### src/rtl/mem_access_stage.sv
// MEM stage: data memory req/ack access, load alignment, MEM/WB register.
// Optional misaligned-access trap enabled by defining MISALIGN_TRAP_EN.
module mem_access_stage #(
  parameter int XLEN     = 32,
  parameter int MAX_WAIT = 255
) (
  input  logic            clk,
  input  logic            rst,
  input  logic            valid_MEM,
  input  logic            mem_read_MEM,
  input  logic            mem_write_MEM,
  input  logic [2:0]      funct3_MEM,
  input  logic [1:0]      result_set_MEM,
  input  logic            reg_write_MEM,
  input  logic [4:0]      rd_MEM,
  input  logic [XLEN-1:0] alu_result_MEM,
  input  logic [XLEN-1:0] store_data_MEM,
  input  logic [XLEN-1:0] pcPlus4_MEM,
  output logic            dmem_req,
  output logic            dmem_we,
  output logic [XLEN-1:0] dmem_addr,
  output logic [3:0]      dmem_be,
  output logic [XLEN-1:0] dmem_wdata,
  input  logic [XLEN-1:0] dmem_rdata,
  input  logic            dmem_ack,
  output logic            stall_MEM,
  output logic            mem_timeout,
  output logic            valid_WB,
  output logic            reg_write_WB,
  output logic [4:0]      rd_WB,
  output logic [1:0]      result_set_WB,
  output logic [XLEN-1:0] alu_result_WB,
  output logic [XLEN-1:0] mem_data_WB,
  output logic [XLEN-1:0] pcPlus4_WB
`ifdef MISALIGN_TRAP_EN
  ,
  output logic            misaligned_WB
`endif
);

  localparam int CW = $clog2(MAX_WAIT + 1);

  typedef enum logic {IDLE, WAIT} state_t;

  state_t          state_q, state_d;
  logic [CW-1:0]   cnt_q, cnt_d;
  logic            mem_op, is_store, is_load;
  logic            misalign, access, timeout_now;
  logic [1:0]      off, size;
  logic [3:0]      be;
  logic [XLEN-1:0] wdata, ldata;
  logic [7:0]      lbyte;
  logic [15:0]     lhalf;

  assign off      = alu_result_MEM[1:0];
  assign size     = funct3_MEM[1:0];
  assign mem_op   = valid_MEM & (mem_read_MEM | mem_write_MEM);
  assign is_store = mem_write_MEM;
  assign is_load  = mem_read_MEM & ~mem_write_MEM;

`ifdef MISALIGN_TRAP_EN
  assign misalign = mem_op &
    ((size == 2'b01) ? off[0] :
     size[1]         ? (off != 2'b00) : 1'b0);
`else
  assign misalign = 1'b0;
`endif

  assign access = mem_op & ~misalign;

  // Store byte enables and lane-replicated write data
  always_comb begin
    be    = 4'b1111;
    wdata = store_data_MEM;
    unique case (1'b1)
      size == 2'b00: begin
        be    = 4'b0001 << off;
        wdata = {(XLEN/8){store_data_MEM[7:0]}};
      end
      size == 2'b01: begin
        be    = 4'b0011 << {off[1], 1'b0};
        wdata = {(XLEN/16){store_data_MEM[15:0]}};
      end
      default: ;
    endcase
  end

  // Load lane extraction and sign/zero extension
  always_comb begin
    lbyte = dmem_rdata[{off, 3'b000} +: 8];
    lhalf = dmem_rdata[{off[1], 4'b0000} +: 16];
    ldata = dmem_rdata;
    unique case (1'b1)
      funct3_MEM == 3'b000: ldata = {{(XLEN-8){lbyte[7]}}, lbyte};
      funct3_MEM == 3'b001: ldata = {{(XLEN-16){lhalf[15]}}, lhalf};
      funct3_MEM == 3'b100: ldata = {{(XLEN-8){1'b0}}, lbyte};
      funct3_MEM == 3'b101: ldata = {{(XLEN-16){1'b0}}, lhalf};
      default: ;
    endcase
  end

  // Next state, wait counter and watchdog detection
  always_comb begin
    state_d     = state_q;
    cnt_d       = cnt_q;
    timeout_now = 1'b0;
    unique case (state_q)
      IDLE: begin
        cnt_d = '0;
        if (access && !dmem_ack) begin
          state_d = WAIT;
          cnt_d   = CW'(1);
        end
      end
      WAIT: begin
        if (!access || dmem_ack) begin
          state_d = IDLE;
          cnt_d   = '0;
        end else if (cnt_q == CW'(MAX_WAIT)) begin
          timeout_now = 1'b1;
          state_d     = IDLE;
          cnt_d       = '0;
        end else begin
          cnt_d = cnt_q + 1'b1;
        end
      end
      default: begin
        state_d = IDLE;
        cnt_d   = '0;
      end
    endcase
  end

  assign stall_MEM  = ~rst & access & ~dmem_ack & ~timeout_now;
  assign dmem_req   = ~rst & access;
  assign dmem_we    = dmem_req & is_store;
  assign dmem_be    = dmem_req ? be : 4'b0000;
  assign dmem_addr  = {alu_result_MEM[XLEN-1:2], 2'b00};
  assign dmem_wdata = wdata;

  // FSM state and wait counter registers
  always_ff @(posedge clk) begin
    if (rst) begin
      state_q <= IDLE;
      cnt_q   <= '0;
    end else begin
      state_q <= state_d;
      cnt_q   <= cnt_d;
    end
  end

  // MEM/WB pipeline register, bubbles while stalled
  always_ff @(posedge clk) begin
    if (rst) begin
      mem_timeout   <= 1'b0;
      valid_WB      <= 1'b0;
      reg_write_WB  <= 1'b0;
      rd_WB         <= '0;
      result_set_WB <= '0;
      alu_result_WB <= '0;
      mem_data_WB   <= '0;
      pcPlus4_WB    <= '0;
`ifdef MISALIGN_TRAP_EN
      misaligned_WB <= 1'b0;
`endif
    end else begin
      if (timeout_now) mem_timeout <= 1'b1;
      if (stall_MEM) begin
        valid_WB     <= 1'b0;
        reg_write_WB <= 1'b0;
`ifdef MISALIGN_TRAP_EN
        misaligned_WB <= 1'b0;
`endif
      end else begin
        valid_WB      <= valid_MEM;
        reg_write_WB  <= reg_write_MEM & valid_MEM & ~misalign;
        rd_WB         <= rd_MEM;
        result_set_WB <= result_set_MEM;
        alu_result_WB <= alu_result_MEM;
        pcPlus4_WB    <= pcPlus4_MEM;
        mem_data_WB   <= (access & is_load & ~timeout_now) ?
                         ldata : '0;
`ifdef MISALIGN_TRAP_EN
        misaligned_WB <= misalign;
`endif
      end
    end
  end

endmodule

### config.mk
export PLATFORM = ihp-sg13g2
export DESIGN_NAME = mem_access_stage
export DESIGN_NICKNAME = d
export VERILOG_FILES = /design/src/rtl/mem_access_stage.sv
export SDC_FILE = /design/constraint.sdc
export NUM_CORES = 1
export LEC_CHECK = 0
export BUFFER_PORTS_ARGS = -buffer_cell sg13g2_buf_2
export CELL_PAD_IN_SITES_DETAIL_PLACEMENT = 2
export CELL_PAD_IN_SITES_GLOBAL_PLACEMENT = 2
export CORE_MARGIN = 30
export CORE_UTILIZATION = 29
export DETAILED_ROUTE_END_ITERATION = 7
export PLACE_DENSITY = 0.82
export REMOVE_ABC_BUFFERS = 1
export SYNTH_ARGS = -nofsm -noshare
export SYNTH_HDL_FRONTEND = slang
export SYNTH_SLANG_ARGS = --single-unit
### constraint.sdc
create_clock -name clk -period 1.4 [get_ports clk]
set_clock_uncertainty 0.1 [all_clocks]
set_input_delay 0.07 -clock clk [delete_from_list [all_inputs] [get_ports clk]]
set_output_delay 0.07 -clock clk [all_outputs]
set_load 0.01 [all_outputs]
After elaboration in Yosys (flattened, before gate mapping)
Index checks and enable logic that the tools add are counted.

word-level totals
  output and inout bits = 177
  input port bits = 145
  word-level logic and storage cells = 58
  flip-flop bits (word level) = 115

operators by class
  eq/ne operators = 5
  mux-type cells = 16
  shift operators = 4
  reductions and logical operators = 7
  bitwise operators = 15
  add/subtract/negate cells = 1

operator list
  kind                                              count
  case mux 32 bit (4 select lines)                  1
  case mux 32 bit (2 select lines)                  1
  two-way mux 32 bit                                1
  variable part select 32 x 6 -> 16 bit             1
  variable part select 32 x 6 -> 8 bit              1
  two-way mux 8 bit                                 2
  case mux 8 bit (2 select lines)                   1
  bitwise AND 1 bit                                 9
  adder 8 x 1 -> 8 bit (second input constant)      1
  == test 8 bit (second input constant)             1
  case mux 4 bit (2 select lines)                   1
  two-way mux 1 bit                                 7
  == test 3 bit (second input constant)             2
  NOT 1 bit                                         5
  two-way mux 4 bit                                 1
  left shift 1 x 2 -> 4 bit (first input constant)  1
  left shift 2 x 2 -> 4 bit (first input constant)  1
  == test 3 x 1 -> 1 bit (second input constant)    1
  logical NOT 3 bit                                 1
  == test 2 x 1 -> 1 bit (second input constant)    1
  logical NOT 1 bit                                 2
  logical NOT 2 bit                                 1
  case mux 1 bit (2 select lines)                   1
  OR reduction 2 bit                                1
  other kinds (3)                                   3

Longest topological paths before layout
Gate-level depths: netlist of the first run.

  word-level depth = 9
  gate-level depth with buffers = 8
  depth with buffers taken out = 5

Worst setup path before layout of the first run
No wires, ideal clock.

  kind = reg-to-reg
  start = register cnt_q[0]
  end = register alu_result_WB[1]
  stages on the path, launching flop included = 9
  data arrival time = 1.010 ns
  data required time = 1.173 ns
  setup slack = 0.163 ns
  period minus slack after synthesis = 1.237 ns
  setup time = 0.127 ns
  cell sequence = dfrbpq_1 and4_1 buf_4 nand3_1 buf_4 a21o_1 buf_8 buf_16 o21ai_1

between the ends
  cells in the longest elaborated chain, start to end = 6

ends and longest elaborated chain
  element                 line  source
  start, declared         46    logic [CW-1:0] cnt_q, cnt_d;
  start signal, assigned  148   cnt_q <= cnt_d;
  == test 8 bit           119   end else if (cnt_q == CW'(MAX_WAIT)) begin
  two-way mux 1 bit       119
  two-way mux 1 bit       116   if (!access || dmem_ack) begin
  two-way mux 1 bit       107   unique case (state_q)
  NOT 1 bit               134   assign stall_MEM = ~rst & access & ~dmem_ack & ~timeout_now;
  bitwise AND 1 bit       134
  end signal, assigned    179   alu_result_WB <= alu_result_MEM;
  end, declared           32    output logic [XLEN-1:0] alu_result_WB,

No other way between the ends.
A chain may end at the register's enable or synchronous reset.

Final worst setup path of the first run
  start = register cnt_q[5]
  end = register alu_result_WB[4]

Same word-level chain as after synthesis.

==> results of run 1 <==
## flip-flops by register name, summed over array words and instances, names as in the netlist
signal,cells
mem_timeout,1
state_q,1
alu_result_WB,32
reg_write_WB,1
result_set_WB,2
valid_WB,1
rd_WB,5
cnt_q,8
mem_data_WB,32
pcPlus4_WB,32
## routing by layer
layer | GRT usage | vias to the layer above | wire length [um]
Metal1 | - | 3509 | -
Metal2 | 0.2564 | 3479 | 27870
Metal3 | 0.1432 | 141 | 20730
Metal4 | 0.003275 | 0 | 1347
Metal5 | 0 | - | 0
## layout make-up
| cell class | instances | area, um2 | area share |
|---|---|---|---|
| Inverter | 83 | 453.6 | 0.02476 |
| Clock buffer | 49 | 1504 | 0.08210 |
| Clock inverter | 13 | 70.76 | 0.003863 |
| Sequential cell | 115 | 5643 | 0.3080 |
| Timing Repair Buffer | 539 | 5761 | 0.3144 |
| Multi-Input combinational cell | 399 | 4039 | 0.2205 |
| Tie cell | 117 | 849.1 | 0.04635 |
## worst paths after layout
path / end / slack [ps]
setup / recovery: alu_result_WB[4] / 20
hold / removal: mem_data_WB[11] / 30
setup reg to reg: alu_result_WB[4] / 20
hold reg to reg: cnt_q[0] / 170
## where the power goes
part | switching, mW | internal (mW) | total (mW)
clock | 1.47 | 3.41 | 4.89
sequential | 0.0565 | 4.61 | 4.67
combinational | 0.572 | 0.568 | 1.14
total | 2.10 | 8.59 | 10.7
## cells in the final DEF, fill, tap and decap left out, drive strengths merged, types with 14 or more instances in the layout
cell type    instances
nor2b               14
nand2               35
tiehi              115
nand3              149
nor2                17
mux2                29
o21ai               94
dlygate4sd3        113
dfrbpq             115
buf                475
inv                 96
## per-stage QoR
step / total power, mW / hold WS, ps / util / setup TNS [ps]
floorplan: 4.998 / 22.78 / - / -217770
CTS: 10.63 / 0.8163 / 0.4796 / -4.482
global route: 11.04 / 26.96 / 0.4852 / -369.7
detailed placement: 5.562 / 125.6 / 0.3867 / -1.330
global placement: 5.539 / 131.7 / 0.3867 / 0
finish: 10.70 / 31.50 / 0.4852 / 0
## tightest hold or removal path, stage by stage
cell     delay, ps
buf_2          120
nand2_1         60
and4_1         150
o21ai_1         60
## logic make-up after synthesis
group | after synthesis
flip-flops | 115
multiplexers | 31
XOR/XNOR | 7
AO/OA/AOI/OAI | 115
other | 2
AND/OR/NAND/NOR | 246
buffers and inverters | 181
## repair_timing
item / 4_1_cts / 5_1_grt
pin swaps: 3 / 9
setup endpoints to repair: 10 / 88
hold buffers: 113 / 0
gates resized for setup: 10 / 21
hold endpoints to repair: 106 / 0
setup buffers: 5 / 13
==> key figures, run 1 <==
Worst setup path
  • CP most frequent cell: buf_4
  • Worst path depth: 7
  • Peak fanout along the critical path: 8
  • Worst Path Required: approximately 1500 ps
  • Setup crit end kind: register
  • Setup Crit Path Kind: reg2reg
  • Crit-path cells: and4_1 -> nand3_1 -> buf_4 -> a21o_2 -> buf_8 -> buf_4 -> o21ai_1
  • Data arrival, critical path: 1490 ps
  • Startpoint Class: register
  • WP buf/inv: 3
  • Family with the most delay on the worst path: compound AO/OA/AOI/OAI gates
  • Max stage delay on crit path: 200 ps
  • Critical path origin: cnt_q[5]
  • Slowest cell on the critical path: dfrbpq_2
  • Worst r2r src: cnt_q[5]
  • Worst reg-to-reg path cell count: 7

Logic synthesis
  • Top-area cell type share of the netlist area: 0.5032
  • Syn avg cell area: between 15 and 20 um2
  • Post-synthesis mux area share: 0.05380
  • Sequential share of the synthesized area: 0.5032
  • Post-synthesis cell count: 697
  • Largest area contributor in the netlist: dfrbpq_1
  • Dominant synthesized flop cell: dfrbpq_1
  • Warnings from Yosys: 1
  • Top-count cell post-synth: nand3_1
  • Cell area after synthesis: about 0.011 mm2
  • Unique masters post-synth: 33
  • Synth Register Bits: 115
  • Most frequent cells after synthesis: nand3_1, dfrbpq_1, o21ai_1, inv_1, buf_1
  • XOR/XNOR Fraction of Synth Area: 0.009075
  • Synth area leaders: dfrbpq_1, nand3_1, o21ai_1
  • Post-synthesis simple-gate area fraction: 0.1998
  • Compound-cell area share of the yosys netlist: 0.09674
  • Largest family of logic cells by synthesized area: simple AND/OR/NAND/NOR gates

Floorplan
  • Core Footprint: between 0.03 and 0.04 mm2
  • Die width: 256.5 um
  • Effective utilization at floorplan: 0.2966
  • Io pins: 322
  • Die footprint: 0.06579 mm2
  • # Taps: 0
  • Die H: 256.5 um
  • Row count: 51

Clock network
  • CTS tree: done
  • # H-tree levels: 5
  • CTS Buffer Depth: 3
  • CTS Buf Count: 49
  • CTS clock-pin slew for the worst setup and hold paths: ~30 ps
  • Clk Latency, worst-skew pair: approximately 370 ps
  • CTS root buffer: buf_8
  • CTS sink cnt: 115

Global route
  • GRT Util Overall: 0.09767
  • Initial antenna violation count: 0
  • Largest net degree at the start of global routing: 17
  • Vias in the first global route: 7719
  • First-pass GRT wire length: 69460 um
  • Overflow after GRT: 0

Final layout
  • Non-filler cells, final: between 1000 and 1500
  • Fillers: 2415
  • Nets: 1449
  • N_diodes: 0
  • Area growth, synth to finish: 63.62%
  • Final instance area: roughly 0.018 mm2
  • Ratio of cells with drive above 1 in the final layout: 0.3186

STA
  • Final setup fails: 0
  • Max-fanout violation count: 1
  • Slew HR: 0.8456
  • RSZ-0062 raised after global routing: true
  • Fmax: 722.9 MHz
  • Slew @ Worst Pin: 387.1 ps
  • Tcrit/Tclk final: 0.9881
  • Final Worst Setup Slack: 16.71 ps
  • Final max-slew violation count: 0
  • Final hold viol count: 0
  • Post-layout min period: 1383 ps

Place
  • GPL Wtd Cong: slightly above 0.6
  • Place WS: -1.330 ps
  • Buffers on Ports: 319
  • DP Wirelength: roughly 35000 um
  • Area of placed instances: around 0.015 mm2
  • Placed cells: 1122

Power and ir drop
  • VDD IR-drop max: 13.60 mV
  • PwrDens: 583.9 mW/mm2
  • P_leak: roughly 1300 nW

Routing
  • Drt pass-1 iters: 4
  • Initial drt markers: 400
  • DR DRC count: 0
  • Post-Route WL: 49960 um
  • Drt via density: 5.421
  • DR vias: 7129
  • Post-route ant nets: 0
  • Wire per inst: about 38 um

Outcome
  • Failing checks: fanout limit
  • Outcome: finished, violations left

Hold path
  • HP Class: in2reg
  • Hold Path Stages: 4
  • Min-delay src: funct3_MEM[1]

Job
  • Max_cap viols: 0
(Power assumes the default switching activity.)
==> run 2: changes to the inputs <==
--- a/config.mk
+++ b/config.mk
@@ -9,9 +9,9 @@
 export CELL_PAD_IN_SITES_DETAIL_PLACEMENT = 2
 export CELL_PAD_IN_SITES_GLOBAL_PLACEMENT = 2
 export CORE_MARGIN = 30
-export CORE_UTILIZATION = 29
+export CORE_UTILIZATION = 26
 export DETAILED_ROUTE_END_ITERATION = 7
-export PLACE_DENSITY = 0.82
+export PLACE_DENSITY = 0.78
 export REMOVE_ABC_BUFFERS = 1
 export SYNTH_ARGS = -nofsm -noshare
 export SYNTH_HDL_FRONTEND = slang
==> constraint.sdc (replaced) <==
create_clock -name clk -period 1.14 [get_ports clk]
set_clock_uncertainty 0.1 [all_clocks]
set_input_delay 0.057 -clock clk [delete_from_list [all_inputs] [get_ports clk]]
set_output_delay 0.057 -clock clk [all_outputs]
set_load 0.01 [all_outputs]
==> run 2 against run 1 <==
The run ends with fanout limit, setup timing unresolved. Register-to-register slack got worse by 320 ps. Routed wire length increased by 3.8%. Sequential cell count unchanged. Via count increased by 0.49%. Combinational power increased by 42%. Global-route usage decreased by 0.74 points. Sequential power increased by 23%. Sequential share of layout area decreased by 2.1 points. Clock-buffer cell count unchanged. Clock power increased by 23%. Final cell count increased by 2.0%.
==> key figures, run 2 (same netlist as run 1, synthesis figures left out) <==
Global route
  • Vias in the first global route: 7893 (+2.3%)
  • Largest net degree at the start of global routing: 17 (unchanged)
  • GRT Util Overall: 0.09031 (-0.007367)
  • Initial antenna violation count: 0 (unchanged)
  • Overflow after GRT: 0 (unchanged)
  • First-pass GRT wire length: 70960 um (+2.2%)

Final layout
  • Commonest non-fill, non-tap cell in the layout: buf_2
  • Ratio of cells with drive above 1 in the final layout: 0.3363 (+0.01769)
  • Commonest cells after routing, fill and taps aside: buf_2, nand3_1, tiehi
  • Nets: 1475 (+1.8%)
  • Area growth, synth to finish: 75.56%
  • N_diodes: 0 (unchanged)
  • Final Util: 0.4655 (-0.01975)
  • Non-filler cells, final: 1341 (+2.0%)
  • Final instance area: 0.01966 mm2 (+7.3%)
  • Top Registers: alu_result_WB (32), mem_data_WB (32), pcPlus4_WB (32)

Routing
  • Post-route ant nets: 0 (unchanged)
  • DR DRC count: 0 (unchanged)
  • Post-Route WL: 51850 um (+3.8%)
  • Drt pass-1 iters: 4 (unchanged)
  • DR vias: 7164 (+0.49%)
  • Initial drt markers: 402 (+0.50%)
  • Drt via density: 5.342 (-1.5%)
  • WL Metal3: 21480 um (+3.6%)
  • Wire length on Metal4: 1053 um (-22%)
  • Metal2 Routed Length: 29300 um (+5.1%)
  • Wire per inst: 38.66 um (+1.8%)

Floorplan
  • Io pins: 322 (unchanged)
  • Core Footprint: 0.04223 mm2 (+12%)
  • Effective utilization at floorplan: 0.2651 (-0.03142)
  • # Taps: 0 (unchanged)
  • Die footprint: 0.07157 mm2 (+8.8%)
  • Die H: 267.5 um (+4.3%)
  • Die width: 267.5 um (+4.3%)
  • Row count: 54 (+5.9%)

Power and ir drop
  • Int Pwr: 10.74 mW (+25%)
  • Clock group share of total power: 0.450 (-0.007)
  • Reg power frac: 0.429 (-0.008)
  • VDD IR-drop max: 14.25 mV (+4.8%)
  • PwrDens: 680.5 mW/mm2 (+17%)
  • Sw Ratio: 0.1972 (+0.0007375)
  • Total power: 13.38 mW (+25%)
  • Switch Pwr: 2.638 mW (+26%)
  • Comb pwr share: 0.121 (+0.014)
  • P_leak: 1574 nW (+17%)

Clock network
  • CTS sink cnt: 115 (unchanged)
  • CTS tree: done
  • Clk Latency, worst-skew pair: 370 ps (about the same)
  • CTS root buffer: buf_8
  • CTS Buf Count: 49 (unchanged)
  • CTS clock-pin slew for the worst setup and hold paths: 30 ps (about the same)
  • CTS Buffer Depth: 3 (unchanged)
  • # H-tree levels: 5 (unchanged)

STA
  • Final hold slack: 22.64 ps (-8.857 ps)
  • Slew @ Worst Pin: 365.1 ps (-22.05 ps)
  • Final max-slew violation count: 0 (unchanged)
  • Final Worst Setup Slack: -305.7 ps (-322.5 ps)
  • Fmax: 691.7 MHz (-4.3%)
  • Tcrit/Tclk final: 1.268 (+0.2801)
  • Final hold viol count: 0 (unchanged)
  • Final setup fails: 107 (+107)
  • Post-layout min period: 1446 ps (+62.45 ps)
  • Max-fanout violation count: 1 (unchanged)
  • RSZ-0062 raised after global routing: true
  • Slew HR: 0.8544 (+0.008795)
  • TNS Setup: -19030 ps (-19030 ps)

Outcome
  • Failing checks: fanout limit, setup timing
  • Outcome: finished, violations left

Job
  • Max_cap viols: 0 (unchanged)

Worst setup path
  • Slowest cell on the critical path: dfrbpq_1
  • Setup Crit Path Kind: reg2reg
  • Crit-path cells: and4_1 -> nand3_1 -> buf_1 -> a21o_2 -> buf_8 -> buf_16 -> buf_16 -> buf_16 -> o21ai_1
  • Family with the most delay on the worst path: buffers and inverters
  • WP buf/inv: 5 (+2)
  • Setup crit end kind: register
  • Startpoint Class: register
  • CP most frequent cell: buf_16
  • Data arrival, critical path: 1560 ps (+70 ps)
  • Max stage delay on crit path: 180 ps (-20 ps)
  • Peak fanout along the critical path: 4 (-4)
  • Worst Path Required: 1260 ps (-250 ps)

Place
  • Buffers on Ports: 319 (unchanged)
  • Placed cells: 1155 (+2.9%)
  • Area of placed instances: 0.01507 mm2 (+3.3%)
  • GPL Wtd Cong: 0.6138 (-0.16%)
  • Place WS: -204.2 ps (-202.9 ps)
  • DP Wirelength: 35380 um (+2.5%)

Hold path
  • HP Class: in2reg
run 2: cell types whose count changed in the layout (fill, tap and decap cells not counted):
cell           previous run  this run
buf_16                   16        39
nor2_2                    0         1
dlygate4sd3_1           113       107
buf_8                    41        65
buf_4                    11         5
nand2b_1                  2         4
nand2b_2                  2         0
dfrbpq_2                  5         1
buf_1                    69        64
nor2_1                   17        16
buf_2                   338       334
dfrbpq_1                110       114
run 2: worst paths after layout:
kind                     start           endpoint  slack [ps]  depth (start not counted)
max                   cnt_q[2]  alu_result_WB[27]        -310                          9
min                  valid_MEM           valid_WB          20                          5
max reg2reg           cnt_q[2]  alu_result_WB[27]        -310                          9
min reg2reg  alu_result_WB[29]  alu_result_WB[29]         190                          2
run 2: cell type report:
| cell class | instances | area (um2) |
|---|---|---|
| clock buffers | 49 | 1504 |
| clock inverters | 13 | 70.76 |
| fillers | 2700 | 22570 |
| inverters | 83 | 453.6 |
| multi-input cells | 399 | 4032 |
| flip-flops and latches | 115 | 5636 |
| tie cells | 117 | 849.1 |
| repair buffers | 565 | 7112 |
run 2: power by group through the flow:
stage	logic, mW	registers [mW]	clock network, mW
after floorplan	0.348	5.79	0
after global placement	1.11	5.76	0
after detailed placement	1.13	5.77	0
after CTS	1.49	5.73	5.98
after global routing	1.73	5.75	6.30
final	1.62	5.74	6.02
run 2: layer usage:
metal   share of wire  global-route usage
Metal2           0.57              0.2349
Metal3           0.41              0.1353
Metal4          0.020            0.001667
Metal5        0.00025                   0
run 2: tightest hold or removal path, stage by stage:
cell	delay, ps
buf_2	60
buf_1	70
inv_1	80
buf_1	140
nor2_2	50
run 2: timing repair:
| action | in CTS | in global routing |
|---|---|---|
| setup buffers | 10 | 12 |
| gates resized for setup | 87 | 33 |
| hold endpoints to repair | 104 | 0 |
| hold buffers | 107 | 0 |
| endpoints found under the setup margin | 107 | 111 |
| pin swaps | 23 | 26 |
==> run 3: changes to the inputs <==
--- a/config.mk
+++ b/config.mk
@@ -8,10 +8,10 @@
 export BUFFER_PORTS_ARGS = -buffer_cell sg13g2_buf_2
 export CELL_PAD_IN_SITES_DETAIL_PLACEMENT = 2
 export CELL_PAD_IN_SITES_GLOBAL_PLACEMENT = 2
-export CORE_MARGIN = 30
+export CORE_MARGIN = 24
 export CORE_UTILIZATION = 26
 export DETAILED_ROUTE_END_ITERATION = 7
-export PLACE_DENSITY = 0.78
+export PLACE_DENSITY = 0.77
 export REMOVE_ABC_BUFFERS = 1
 export SYNTH_ARGS = -nofsm -noshare
 export SYNTH_HDL_FRONTEND = slang
==> run 3 against run 2 <==
The flow finishes with violations (hold timing, fanout limit, setup timing). Combinational power decreased by 7%. Highest routed layer is now Metal4. First-iteration DRC count decreased by 4.7%. Utilization decreased by 0.52 points. Cell area decreased by 0.90%. Routed wire length decreased by 6.5%. Sequential cell count unchanged. Clock power decreased by 1%. Worst hold slack got worse by 40 ps. Register-to-register slack improved by 120 ps.
==> key figures, run 3 (same netlist as run 1, synthesis figures left out) <==
Outcome
  • Outcome: finished, violations left
  • Failing checks: hold timing, fanout limit, setup timing

Routing
  • Wire length on Metal4: 889 um (-16%)
  • Top layer in use: Metal4
  • DR vias: 7168 (+0.056%)
  • Drt pass-1 iters: 4 (unchanged)
  • Metal2 Routed Length: 28180 um (-3.8%)
  • Wire per inst: 36.28 um (-6.2%)
  • Initial drt markers: 383 (-4.7%)
  • DR DRC count: 0 (unchanged)
  • Post-Route WL: 48500 um (-6.5%)
  • Drt via density: 5.361 (+0.36%)
  • Post-route ant nets: 0 (unchanged)
  • WL Metal3: 19430 um (-9.5%)

Global route
  • Vias in the first global route: 7879 (-0.18%)
  • Overflow after GRT: 0 (unchanged)
  • Largest net degree at the start of global routing: 17 (unchanged)
  • Initial antenna violation count: 0 (unchanged)
  • First-pass GRT wire length: 68540 um (-3.4%)
  • GRT Util Overall: 0.09608 (+0.005771)

STA
  • Slew @ Worst Pin: 217.2 ps (-147.9 ps)
  • Final Worst Setup Slack: -190.7 ps (+115.0 ps)
  • Final setup fails: 103 (-3.7%)
  • Fmax: 751.5 MHz (+8.6%)
  • TNS Setup: -9727 ps (+9299 ps)
  • Tcrit/Tclk final: 1.167 (-0.1009)
  • Max-fanout violation count: 1 (unchanged)
  • Final hold slack: -17.31 ps (-39.94 ps)
  • Post-layout min period: 1331 ps (-115.0 ps)
  • Final hold viol count: 1 (+1)
  • RSZ-0062 raised after global routing: true
  • Final max-slew violation count: 0 (unchanged)
  • Slew HR: 0.9134 (+0.05899)

Worst setup path
  • Crit-path cells: and4_1 -> nand3_1 -> buf_1 -> a21o_2 -> buf_8 -> buf_2 -> buf_1 -> o21ai_1
  • Max stage delay on crit path: 180 ps (about the same)
  • Slowest cell on the critical path: dfrbpq_1
  • Setup Crit Path Kind: reg2reg
  • Startpoint Class: register
  • Data arrival, critical path: 1470 ps (-90 ps)
  • Worst Path Required: 1280 ps (+20 ps)
  • Setup crit end kind: register
  • CP most frequent cell: buf_1
  • Peak fanout along the critical path: 7 (+3)

Power and ir drop
  • Clock group share of total power: 0.451 (about the same)
  • Reg power frac: 0.434 (+0.005)
  • VDD IR-drop max: 8.817 mV (-38%)
  • PwrDens: 677.4 mW/mm2 (-0.45%)
  • Total power: 13.20 mW (-1.3%)
  • P_leak: 1573 nW (about the same)
  • Sw Ratio: 0.1926 (-0.004682)
  • Switch Pwr: 2.541 mW (-3.7%)
  • Int Pwr: 10.65 mW (-0.77%)
  • Comb pwr share: 0.114 (-0.007)

Final layout
  • Commonest cells after routing, fill and taps aside: buf_2, nand3_1, dlygate4sd3_1
  • Fillers: 2754 (+2.0%)
  • N_diodes: 0 (unchanged)
  • Ratio of cells with drive above 1 in the final layout: 0.3306 (-0.005725)
  • Top Registers: alu_result_WB (32), mem_data_WB (32), pcPlus4_WB (32)
  • Multi-input logic area: 0.004032 mm2 (unchanged)
  • Register Area: 0.005634 mm2 (about the same)
  • Area growth, synth to finish: 73.99%
  • Nets: 1471 (-0.27%)
  • Commonest non-fill, non-tap cell in the layout: buf_2

Clock network
  • CTS Buf Count: 49 (unchanged)
  • CTS root buffer: buf_8
  • Clk Latency, worst-skew pair: 360 ps (about the same)
  • # H-tree levels: 5 (unchanged)
  • CTS clock-pin slew for the worst setup and hold paths: 30 ps (about the same)
  • CTS Buffer Depth: 3 (unchanged)
  • CTS tree: done
  • CTS sink cnt: 115 (unchanged)

Place
  • Buffers on Ports: 319 (unchanged)
  • Place WS: -212.9 ps (-8.685 ps)
  • DP Wirelength: 33290 um (-5.9%)
  • GPL Wtd Cong: 0.5997 (-2.3%)

Floorplan
  • Row count: 54 (unchanged)
  • Io pins: 322 (unchanged)
  • Die H: 255.5 um (-4.5%)
  • Die footprint: 0.06529 mm2 (-8.8%)
  • # Taps: 0 (unchanged)
  • Die width: 255.5 um (-4.5%)
  • Core Footprint: 0.04233 mm2 (+0.23%)
  • Effective utilization at floorplan: 0.2645 (-0.0006138)

Hold path
  • HP Class: in2reg

Job
  • Max_cap viols: 0 (unchanged)
-- run 3: cell types whose count changed in the layout (fill, tap and decap cells not counted), moves of 2 or more --
cell and change:
buf_8 -10, buf_2 +2, buf_16 -2, buf_1 -4, dlygate4sd3_1 +9
-- run 3: worst max-delay path, delay by kind of cell (launching register included) --
kind                   cells  cell delay, ps
buffers and inverters      4             390
AND/OR/NAND/NOR            2             270
AO/OA/AOI/OAI              2             260
flip-flops                 1             180
-- run 3: area by class of cell --
| class | instances | area share |
|---|---|---|
| timing repair buffer | 561 | 0.3561 |
| tie | 117 | 0.04359 |
| multi-input combinational | 399 | 0.2069 |
| inverter | 83 | 0.02338 |
| clock buffer | 49 | 0.07721 |
| clock inverter | 13 | 0.003632 |
| sequential | 115 | 0.2892 |
-- run 3: path summary, 6_finish.rpt --
check / to / depth (start not counted) / from / slack, ps
setup reg to reg: pcPlus4_WB[20] / 8 / cnt_q[1] / -190
setup / recovery: pcPlus4_WB[20] / 8 / cnt_q[1] / -190
hold reg to reg: pcPlus4_WB[15] / 2 / pcPlus4_WB[15] / 190
hold / removal: mem_data_WB[27] / 5 / funct3_MEM[1] / -20
-- run 3: timing repair --
item / 4_1_cts / 5_1_grt
hold endpoints to repair: 112 / 1
setup endpoints to repair: 98 / 112
gates resized for setup: 41 / 39
setup buffers: 11 / 6
hold buffers: 117 / 1
cloned: 0 / 0
pin swaps: 9 / 27
-- run 3: routing by layer --
metal   GRT usage  vias to the layer above
Metal5          0                        -
Metal1          -                     3559
Metal3     0.1357                      123
Metal2     0.2615                     3486
Metal4  0.0007309                        0
-- run 3: power groups by stage --
stage / combinational [mW] / clock (mW) / sequential, mW
final: 1.51 / 5.95 / 5.73
after global routing: 1.63 / 6.24 / 5.74
after CTS: 1.45 / 5.99 / 5.73
after detailed placement: 1.11 / 0 / 5.77
after global placement: 1.09 / 0 / 5.76
after floorplan: 0.348 / 0 / 5.79
-- run 3: through the flow --
step	instance area (um2)	util	instances	hold WS [ps]
after global routing	19480	0.4603	1337	5.243
after CTS	19020	0.4494	1334	12.84
after global placement	15100	0.3567	1146	121.6
after floorplan	10960	-	714	9.779
after detailed placement	15100	0.3569	1147	123.8
final	19480	0.4603	1337	-17.31
